## src/rtl/fa_bist_pkg.sv

```systemverilog
// Shared definitions for the full-adder BIST engine.
//   state_t     : controller state encoding (IDLE / RUN / DONE)
//   NUM_VECTORS : number of exhaustive input vectors {a,b,cin}
//   VEC_W       : width of one stimulus vector
package fa_bist_pkg;

  typedef enum logic [1:0] {
    IDLE = 2'd0,
    RUN  = 2'd1,
    DONE = 2'd2
  } state_t;

  localparam int NUM_VECTORS = 8;
  localparam int VEC_W       = 3;

endpackage

```

## src/rtl/fa_golden.sv

```systemverilog
// Combinational reference full adder used as the BIST golden model.
// Ports:
//   a, b, cin : vector bits under test
//   s_exp     : expected sum   (a ^ b ^ cin)
//   c_exp     : expected carry (majority of a, b, cin)
module fa_golden (
  input  logic a,
  input  logic b,
  input  logic cin,
  output logic s_exp,
  output logic c_exp
);

  assign s_exp = a ^ b ^ cin;
  assign c_exp = (a & b) | (a & cin) | (b & cin);

endmodule

```

## src/rtl/fa_bist.sv

```systemverilog
// Built-in self-test engine for a one-bit full adder. Applies the 8 vectors
// {a,b,cin} = 000..111 in ascending order, holds each for SETTLE+1 cycles,
// samples s/c on the last cycle of each vector and compares against the
// golden model.
// Parameters:
//   SETTLE         : extra hold cycles per vector before sampling (0..15)
// Ports:
//   clk, rst       : rising-edge clock, synchronous active-high reset
//   start          : run request, honoured only in IDLE or DONE
//   s, c           : outputs of the adder under test
//   a, b, cin      : registered stimulus to the adder (000 when not running)
//   busy           : high while vectors are being applied
//   done           : one-cycle pulse on run completion
//   pass           : high after a run with zero mismatches, held until start
//   err_count      : number of mismatching vectors in current/last run
//   fail_valid     : at least one mismatch in this run
//   first_fail_vec : {a,b,cin} of the first mismatch
module fa_bist
  import fa_bist_pkg::*;
#(
  parameter int SETTLE = 0
) (
  input  logic       clk,
  input  logic       rst,
  input  logic       start,
  input  logic       s,
  input  logic       c,
  output logic       a,
  output logic       b,
  output logic       cin,
  output logic       busy,
  output logic       done,
  output logic       pass,
  output logic [3:0] err_count,
  output logic       fail_valid,
  output logic [2:0] first_fail_vec
);

  localparam logic [3:0]       SETTLE_CNT = 4'(SETTLE);
  localparam logic [VEC_W-1:0] LAST_VEC   = VEC_W'(NUM_VECTORS - 1);

  state_t           state_q, state_d;
  logic [VEC_W-1:0] vec_q, vec_d;
  logic [3:0]       settle_q, settle_d;
  logic [3:0]       err_q, err_d;
  logic             fv_q, fv_d;
  logic [VEC_W-1:0] ffv_q, ffv_d;
  logic             pass_q, pass_d;
  logic             done_q, done_d;

  logic s_exp, c_exp;
  logic sample, last_vec, mismatch;

  fa_golden u_golden (
    .a     (vec_q[2]),
    .b     (vec_q[1]),
    .cin   (vec_q[0]),
    .s_exp (s_exp),
    .c_exp (c_exp)
  );

  assign sample   = (state_q == RUN) && (settle_q == SETTLE_CNT);
  assign last_vec = (vec_q == LAST_VEC);
  // Case-inequality so an X/Z from the adder is scored as a mismatch in
  // simulation; synthesis reduces this to an ordinary compare.
  assign mismatch = ({s, c} !== {s_exp, c_exp});

  // State register and result registers
  always_ff @(posedge clk) begin
    if (rst) begin
      state_q  <= IDLE;
      vec_q    <= '0;
      settle_q <= '0;
      err_q    <= '0;
      fv_q     <= 1'b0;
      ffv_q    <= '0;
      pass_q   <= 1'b0;
      done_q   <= 1'b0;
    end else begin
      state_q  <= state_d;
      vec_q    <= vec_d;
      settle_q <= settle_d;
      err_q    <= err_d;
      fv_q     <= fv_d;
      ffv_q    <= ffv_d;
      pass_q   <= pass_d;
      done_q   <= done_d;
    end
  end

  // Next-state logic; start during RUN (including the final sample edge)
  // is deliberately ignored.
  always_comb begin
    state_d = state_q;
    unique case (state_q)
      IDLE, DONE: if (start) state_d = RUN;
      RUN:        if (sample && last_vec) state_d = DONE;
      default:    state_d = IDLE;
    endcase
  end

  // Vector/settle counters and result accumulation
  always_comb begin
    vec_d    = vec_q;
    settle_d = settle_q;
    err_d    = err_q;
    fv_d     = fv_q;
    ffv_d    = ffv_q;
    pass_d   = pass_q;
    done_d   = 1'b0;
    if (state_q != RUN) begin
      if (start) begin
        vec_d    = '0;
        settle_d = '0;
        err_d    = '0;
        fv_d     = 1'b0;
        ffv_d    = '0;
        pass_d   = 1'b0;
      end
    end else if (sample) begin
      if (mismatch) begin
        err_d = err_q + 4'd1;
        if (!fv_q) begin
          fv_d  = 1'b1;
          ffv_d = vec_q;
        end
      end
      settle_d = '0;
      if (last_vec) begin
        // vec returns to 000 so the stimulus outputs idle at zero in DONE
        vec_d  = '0;
        done_d = 1'b1;
        pass_d = (err_d == 4'd0);
      end else begin
        vec_d = vec_q + 1'b1;
      end
    end else begin
      settle_d = settle_q + 4'd1;
    end
  end

  // Outputs
  always_comb begin
    busy           = (state_q == RUN);
    a              = vec_q[2];
    b              = vec_q[1];
    cin            = vec_q[0];
    done           = done_q;
    pass           = pass_q;
    err_count      = err_q;
    fail_valid     = fv_q;
    first_fail_vec = ffv_q;
  end

endmodule

```

## config.mk

```make
export PLATFORM = asap7
export DESIGN_NAME = fa_bist
export DESIGN_NICKNAME = d
export VERILOG_FILES = /design/src/rtl/fa_bist_pkg.sv /design/src/rtl/fa_golden.sv /design/src/rtl/fa_bist.sv
export SDC_FILE = /design/constraint.sdc
export NUM_CORES = 1
export LEC_CHECK = 0
export CAP_MARGIN = 20
export CELL_PAD_IN_SITES_DETAIL_PLACEMENT = 1
export CELL_PAD_IN_SITES_GLOBAL_PLACEMENT = 1
export CORE_ASPECT_RATIO = 1.2
export CORE_MARGIN = 1.5
export CORE_UTILIZATION = 52
export CORNER = TC
export CTS_CLUSTER_SIZE = 20
export DETAILED_ROUTE_END_ITERATION = 16
export DONT_BUFFER_PORTS = 1
export PLACE_DENSITY = 0.87
export SLEW_MARGIN = 0
export SYNTH_ARGS = -nofsm -noshare
export SYNTH_HDL_FRONTEND = slang
export SYNTH_SLANG_ARGS = --single-unit
```

## constraint.sdc

```tcl
# times in ps, capacitances in fF
create_clock -name clk -period 590 [get_ports clk]
set_input_delay 88.5 -clock clk [delete_from_list [all_inputs] [get_ports clk]]
set_output_delay 88.5 -clock clk [all_outputs]
set_load 1 [all_outputs]
```

==> impl_metrics.yaml, run 1 <==
cts:
  cts_hold_buf: 0
  cts_sinks: 19
  worstSkewPairLatency_ps: 46
  post-cts-setup-buffers: 0
  clockBufferDepth: 2
  cts_max_level: 1
  cts_tree: "built"
  cts-root-buf: "BUFx2"
  cts_buffers: 3
  clkTransAtPathRegs_ps: 32
  ctsResizeCount: 0
sta:
  tns_ps: 0
  fin_crit_ps: 303
  hold_viol: 0
  skew_ps: 3.40
  worstMarginPinSlew_ps: 94.5
  setup_viol_count_final: 0
  timing.fmax_ghz: 3.31
  maxSlewHeadroom: 0.705
  period_share: 0.513
  rsz0062_at_grt: "no"
  slew_viol_final: 0
logic_synthesis:
  yosys.cell_types.count: 30
  yosysSeqAreaShare: 0.342
  async_flop_share: 0
  yosysWarnings: 1
  synth_top_cell_area_share: 0.342
  yosys-top-cells-area: "DFFHQNx1 34%, AOI21x1 5.8%, NOR2x1 5.4%, OA21x2 5.0%, AND3x1 4.9%"
  syn_area_um2: 16.2
  synth_cells: 130
  netlist_top_cells_count: "19 x DFFHQNx1, 18 x INVx1, 10 x NOR2x1"
  syn_nets: 135
  yosys.area.top_type: "DFFHQNx1"
  synth.most_common_cell: "DFFHQNx1"
  ys_ff_latch: 19
  synth_area_per_cell_um2: 0.125
  synth_ff_type: "DFFHQNx1"
worst_setup_path:
  path_cells: "INVx1, NAND2x1, INVx2"
  reg2reg_depth: 7
  arrival_ps: 214
  rr_startpoint: "state_q[0]$_SDFFE_PP0P_"
  cp_slowest_stage_delay_ps: 66
  cp-end-kind: "output pin"
  cp_slowest_cell: "DFFHQNx1"
  rrSetupSlack_ps: 290
  critPathKind: "reg -> out"
  cp-start-kind: "register"
  worstPathMaxFanout: 13
  required_ps: 501
  rr_endpoint: "first_fail_vec[1]$_SDFFE_PP0P_"
final_layout:
  final-seq-area_um2: 5.54
  post_layout_nonfiller_instances: 173
  fillCellCount: 236
  syn_to_final_growth_pct: 6.11
  n_antenna_cell: 0
  drive_above_1_share: 0.240
  final_nets: 135
  multi_input_area_um2: 8.98
place:
  hpwlAfterDp_um: 239
  port-buffer-count: 0
  dp_cells: 169
  gp_congestion: 0.487
drt:
  post_drt_via_cell_ratio: 6.41
  routed-wl-m4_um: 24
  wire_per_inst_um: 1.76
  first_iter_violations: 41
  drc: 0
  ant_nets: 0
  wirelength_m2_um: 108
  highest_layer: "M5"
  drt_wl_total_um: 305
  num_vias: 1109
  dr.pass1.iters: 3
  m3_length_um: 152
global_route:
  grt_pass1_vias: 1112
  grt_overflow: 0
  grt_usage: 0.0526
  grt_max_degree: 14
  grt_pass1_wl_um: 501
floorplan:
  die_y_um: 9.12
  die_x_um: 8.10
  io_pins: 19
  die-area_um2: 73.8
  rows: 22
  coreArea_um2: 30.2
  start_util: 0.538
min_path:
  min_path_cells: 1
  min-delay-start: "rst"
  min_path_type: "in -> reg"
  min_to: "settle_q[3]$_SDFFE_PP0P_"
pwr:
  pwr_density_cell_nw_per_um2: 4290
  leakage_uw: 0.0139
  irDropWorstVdd_mv: 1.80
status:
  outcome: "completed"
flow_run:
  cap_viol_max_count: 0
-- placed cells by master (no fill, tap or decap), types with 2 or more instances in the layout --
master     n
AO21x2     2
OAI21x1    2
AO21x1     3
AND3x1     9
AND2x2     3
AOI21x1    8
OR5x1      3
OA211x2    3
NAND2x1    8
AND4x1     2
NOR2x1    10
INVx1     18
OA21x2     8
OR3x1      6
AO221x1    4
OR2x2      3
NOR3x1     2
XOR2x2     2
AO32x1     2
DFFHQNx1  19
BUFx2      4
-- report_power, final --
group | internal (uW) | switching (uW) | total (uW) | leakage, uW
registers | 39.5 | 1.86 | 41.3 | 0.00418
clock network | 6.93 | 11.7 | 18.6 | 0.000273
logic | 5.73 | 8.09 | 13.8 | 0.00947
-- worst max-delay path by stage --
stage | start | to | cells past startpoint
floorplan | c | err_count[3]$_SDFFE_PP0P_ | 6
global placement | state_q[0]$_SDFFE_PP0P_ | first_fail_vec[0]$_SDFFE_PP0P_ | 7
global route | state_q[0]$_SDFFE_PP0P_ | busy | 3
detailed placement | state_q[0]$_SDFFE_PP0P_ | first_fail_vec[2]$_SDFFE_PP0P_ | 7
CTS | state_q[0]$_SDFFE_PP0P_ | busy | 3
finish | state_q[0]$_SDFFE_PP0P_ | busy | 3
-- flip-flops by register name (all words and copies together) (netlist names) --
name / count
err_count: 4
settle_q: 4
first_fail_vec: 3
vec_q: 3
state_q: 2
done: 1
fail_valid: 1
pass: 1
-- layer usage --
| layer | global-route usage | vias up |
|---|---|---|
| M5 | 0.0244 | 0 |
| M2 | 0.0961 | 595 |
| M4 | 0.0191 | 15 |
| M6 | 0 | 0 |
| M3 | 0.115 | 53 |
| M1 | - | 446 |
| M7 | 0 | - |
-- metrics by stage --
stage / power (uW) / hold WS (ps) / utilization / setup slack, ps / area, um^2
global route: 76.2 / 25.8 / 0.571 / 275 / 17.2
global placement: 56.7 / 67.8 / 0.561 / 297 / 16.9
CTS: 74.1 / 28.7 / 0.571 / 286 / 17.2
detailed placement: 56.9 / 68.8 / 0.561 / 288 / 16.9
floorplan: 57.1 / 66.3 / - / 330 / 16.2
finish: 73.8 / 28.6 / 0.571 / 287 / 17.2
-- cell families after synthesis --
kind of cell           count (synthesis)  share of synthesized area
buffers and inverters                 27                      0.104
XOR/XNOR                               2                     0.0198
AO/OA/AOI/OAI                         34                      0.246
AND/OR/NAND/NOR                       48                      0.289
flip-flops                            19                      0.342
-- worst max-delay path, delay by kind of cell, from the launching register on --
kind | cells | cell delay [ps]
buf+inv | 2 | 51
flops | 1 | 66
simple gates | 1 | 50
-- layout make-up --
class / instances / share of cell area
well taps: 44 / 0.0746
clock buffers: 4 / 0.0169
inverters: 22 / 0.0644
flip-flops and latches: 19 / 0.322
multi-input cells: 84 / 0.522
(Power assumes the default switching activity.)
==> inputs of run 2 (changes only) <==
Settings changed: CORE_UTILIZATION 52 to 48, PLACE_DENSITY 0.87 to 0.82.
Clock period 590 ps to 300 ps, I/O delays scaled along.
==> run 2 against run 1 <==
  * Clock skew is 0.075 ps lower
  * Die area is 5.4% higher
  * Worst hold slack worse by 25 ps
  * Sequential share of layout area is 1.5 points lower
  * Global-route usage is 0.14 points higher
  * Sequential power is 96% higher
  * Via count is 7.2% higher
  * Non-clock buffer count is 9 higher
  * Clock-buffer cell count stayed put
  * First-iteration DRC count is 56% higher
  * Routed wire length is 9.5% higher
==> impl_metrics.yaml, run 2 (same netlist as run 1, synthesis figures left out) <==
pwr:
  irDropWorstVdd_mv: 3.99
  leakage_uw: 0.0153
  pwr_density_cell_nw_per_um2: 8300
worst_setup_path:
  reg2reg_depth: 6
  rr_endpoint: "first_fail_vec[1]$_SDFFE_PP0P_"
  critPathKind: "reg -> reg"
  cp-start-kind: "register"
  rrSetupSlack_ps: 33
  worstPathMaxFanout: 7
  arrival_ps: 299
  required_ps: 332
  cp-end-kind: "register"
  rr_startpoint: "vec_q[1]$_SDFFE_PP0P_"
floorplan:
  coreArea_um2: 32.9
  die_y_um: 9.37
  start_util: 0.493
  die-area_um2: 77.8
  rows: 23
  io_pins: 19
  die_x_um: 8.31
final_layout:
  syn_to_final_growth_pct: 11.2
  final_common_cell: "DFFHQNx1"
  final_cell_mix: "19 x DFFHQNx1, 18 x INVx1, 10 x NOR2x1"
  n_antenna_cell: 0
  drive_above_1_share: 0.290
  final_nets: 144
place:
  port-buffer-count: 0
  hpwlAfterDp_um: 262
  gp_congestion: 0.498
sta:
  hold_viol: 0
  holdWs_ps: 3.30
  skew_ps: 3.32
  fin_crit_ps: 267
  slew_viol_final: 0
  maxSlewHeadroom: 0.766
  tns_ps: 0
  worstMarginPinSlew_ps: 75.0
  timing.fmax_ghz: 3.75
  setup_viol_count_final: 0
  period_share: 0.890
  rsz0062_at_grt: "no"
min_path:
  min_path_type: "in -> reg"
  min-delay-start: "rst"
  min_path_cells: 2
  min_to: "vec_q[2]$_SDFFE_PP0P_"
drt:
  routed-wl-m4_um: 30
  num_vias: 1189
  wirelength_m2_um: 121
  drc: 0
  m3_length_um: 172
  dr.pass1.iters: 4
  drt_wl_total_um: 334
  wire_per_inst_um: 1.82
  first_iter_violations: 64
  post_drt_via_cell_ratio: 6.46
  ant_nets: 0
cts:
  cts_sinks: 19
  clkTransAtPathRegs_ps: 34
  cts_tree: "built"
  cts_buffers: 3
  cts_max_level: 1
  clockBufferDepth: 2
  cts-root-buf: "BUFx2"
  worstSkewPairLatency_ps: 46
  post-cts-setup-buffers: 0
status:
  outcome: "completed"
global_route:
  grtUsagem3: 0.119
  use_m2: 0.107
  busiest_layer: "M3"
  grt_pass1_vias: 1149
  grt_pass1_wl_um: 539
  grtUsagem4: 0.0224
  grt_max_degree: 13
  grt_usage: 0.0540
  grt_overflow: 0
flow_run:
  cap_viol_max_count: 0
## run 2: cell count changes in the layout (fill, tap and decap cells not counted)
cell | previous run | this run
BUFx3 | 0 | 7
BUFx2 | 4 | 6
## run 2: final cells by class
cell class	count	area, um^2
tap	46	1.34
clock buffer	4	0.292
multi-input combinational	84	8.98
inverter	22	1.11
fill	237	14.8
sequential	19	5.54
timing repair buffer	9	0.758
## run 2: routing by layer
metal | part of all wire | vias up
M2 | 0.36 | 655
M1 | - | 464
M7 | 0 | -
M6 | 0 | 0
M3 | 0.51 | 58
M4 | 0.090 | 12
M5 | 0.027 | 0
## run 2: repair_timing
| action | CTS | global route |
|---|---|---|
| hold buffers | 2 | 0 |
| hold endpoints to repair | 8 | 0 |
| gates resized for setup | 0 | 0 |
## run 2: report_power, final
part           internal [uW]  switching (uW)
Combinational           13.5            18.2
Clock                   13.6            23.3
Sequential              77.6            3.32
## run 2: worst max-delay path by stage
stage / slack, ps / endpoint / from / cells past startpoint
4_1_cts: 34 / first_fail_vec[2]$_SDFFE_PP0P_ / vec_q[1]$_SDFFE_PP0P_ / 6
2_1_floorplan: 48 / err_count[3]$_SDFFE_PP0P_ / vec_q[2]$_SDFFE_PP0P_ / 6
6_report: 33 / first_fail_vec[1]$_SDFFE_PP0P_ / vec_q[1]$_SDFFE_PP0P_ / 6
3_3_place_gp: 38 / err_count[3]$_SDFFE_PP0P_ / vec_q[1]$_SDFFE_PP0P_ / 6
5_1_grt: 25 / first_fail_vec[2]$_SDFFE_PP0P_ / vec_q[2]$_SDFFE_PP0P_ / 6
3_5_place_dp: 33 / err_count[3]$_SDFFE_PP0P_ / vec_q[2]$_SDFFE_PP0P_ / 6
## run 2: worst max-delay path: stages, from the launching register on
cell and delay, ps:
DFFHQNx1 85, INVx4 17, AND3x1 20, OA21x2 31, OR2x2 33, OR5x1 53, AOI21x1 13
## run 2: metrics by stage
stage	cells	util	worst slack (ps)	power, uW	area, um^2
4_1_cts	184	0.548	34.0	150	18.0
2_1_floorplan	130	-	47.6	112	16.2
3_3_place_gp	178	0.535	38.3	114	17.6
3_5_place_dp	178	0.535	32.8	115	17.6
5_1_grt	184	0.548	25.3	154	18.0
6_report	184	0.548	33.1	150	18.0
==> inputs of run 3 (changes only) <==
Settings changed: GPL_TIMING_DRIVEN set to 0.
==> run 3 against run 2 <==
  * Setup slack worse by 3.5 ps
  * Sequential cell count stayed put
  * First-iteration DRC count is 47% lower
  * Sequential power is 1% lower
  * Critical path type unchanged
==> impl_metrics.yaml, run 3 (same netlist as run 1, synthesis figures left out) <==
status:
  outcome: "completed"
place:
  port-buffer-count: 0
  gp_congestion: 0.475
  hpwlAfterDp_um: 244
pwr:
  irDropWorstVdd_mv: 4.22
  pwr_density_cell_nw_per_um2: 8370
  leakage_uw: 0.0151
worst_setup_path:
  cp-end-kind: "register"
  required_ps: 332
  arrival_ps: 302
  critPathKind: "reg -> reg"
  cp-start-kind: "register"
  worstPathMaxFanout: 6
sta:
  rsz0062_at_grt: "no"
  period_share: 0.901
  tns_ps: 0
  timing.fmax_ghz: 3.70
  hold_viol: 0
  setup_viol_count_final: 0
  fin_crit_ps: 270
  skew_ps: 3.45
  slew_viol_final: 0
  maxSlewHeadroom: 0.766
  holdWs_ps: 15.4
  worstMarginPinSlew_ps: 74.8
floorplan:
  coreArea_um2: 32.9
  die_x_um: 8.31
  start_util: 0.493
  io_pins: 19
  rows: 23
  die_y_um: 9.37
  die-area_um2: 77.8
final_layout:
  fillCellCount: 249
  final_cell_mix: "19 x DFFHQNx1, 18 x INVx1, 10 x NOR2x1"
  final_common_cell: "DFFHQNx1"
  final_nets: 141
  syn_to_final_growth_pct: 10.5
  n_antenna_cell: 0
  drive_above_1_share: 0.274
drt:
  dr.pass1.iters: 3
  num_vias: 1133
  drc: 0
  post_drt_via_cell_ratio: 6.26
  ant_nets: 0
  first_iter_violations: 34
  drt_wl_total_um: 322
  wire_per_inst_um: 1.78
cts:
  cts_max_level: 1
  cts_buffers: 3
  cts_sinks: 19
  clockBufferDepth: 2
  ctsResizeCount: 0
  cts_tree: "built"
  cts-root-buf: "BUFx2"
  clkTransAtPathRegs_ps: 33
  worstSkewPairLatency_ps: 46
global_route:
  grt_max_degree: 11
  use_m2: 0.105
  grt_pass1_wl_um: 522
  grtUsagem3: 0.105
  grt_usage: 0.0524
  grt_pass1_vias: 1146
  grtUsagem4: 0.0235
  grt_overflow: 0
  busiest_layer: "M3"
min_path:
  min_path_type: "in -> reg"
flow_run:
  cap_viol_max_count: 0
[run 3: cell types whose count changed in the layout (fill, tap and decap cells not counted)]
cell / previous run / this run
BUFx3: 7 / 0
BUFx6f: 0 / 3
BUFx2: 6 / 7
[run 3: worst paths after layout]
| kind | start | to | slack (ps) | cells after the start |
|---|---|---|---|---|
| worst max-delay path | state_q[0]$_SDFFE_PP0P_ | first_fail_vec[2]$_SDFFE_PP0P_ | 30 | 7 |
| worst min-delay path | start | first_fail_vec[0]$_SDFFE_PP0P_ | 15 | 2 |
| worst max register to register | state_q[0]$_SDFFE_PP0P_ | first_fail_vec[2]$_SDFFE_PP0P_ | 30 | 7 |
| worst min register to register | first_fail_vec[2]$_SDFFE_PP0P_ | first_fail_vec[2]$_SDFFE_PP0P_ | 69 | 2 |
[run 3: per-stage QoR]
stage | cell area, um^2 | setup WS, ps | power [uW] | util | cells
6_report | 17.9 | 29.7 | 150 | 0.545 | 181
5_1_grt | 17.9 | 14.2 | 154 | 0.545 | 181
4_1_cts | 17.9 | 28.6 | 151 | 0.545 | 181
3_5_place_dp | 17.6 | 30.0 | 116 | 0.534 | 176
3_3_place_gp | 17.6 | 36.1 | 116 | 0.534 | 176
2_1_floorplan | 16.2 | 47.6 | 112 | - | 130
[run 3: per-layer routing]
metal / wire (um) / share of wire / vias up
M3: 148 / 0.46 / 51
M4: 30 / 0.093 / 16
M6: 0 / 0 / 0
M1: - / - / 458
M2: 123 / 0.38 / 608
M5: 18 / 0.056 / 0
M7: 0 / 0 / -
[run 3: final cells by class]
type	count	area, um^2	share of cell area
inverters	22	1.11	0.0618
flip-flops and latches	19	5.54	0.309
clock buffers	4	0.292	0.0163
repair buffers	1	0.0729	0.00407
plain buffers	5	0.583	0.0325
multi-input cells	84	8.98	0.501
well taps	46	1.34	0.0749
[run 3: timing repair]
action / 4_1_cts / 5_1_grt
endpoints found under the hold margin: 1 / 0
setup buffers: 0 / 0
hold buffers: 1 / 0
[run 3: where the power goes]
group / switching, uW / internal (uW)
clock network: 23.2 / 13.6
logic: 19.4 / 13.8
registers: 2.27 / 77.6
[run 3: critical path, stage by stage, from the launching register on]
cell	delay [ps]
DFFHQNx1	66
INVx1	20
NAND2x1	27
INVx2	21
NAND2x1	38
NOR3x1	33
AO221x1	37
AOI21x1	12
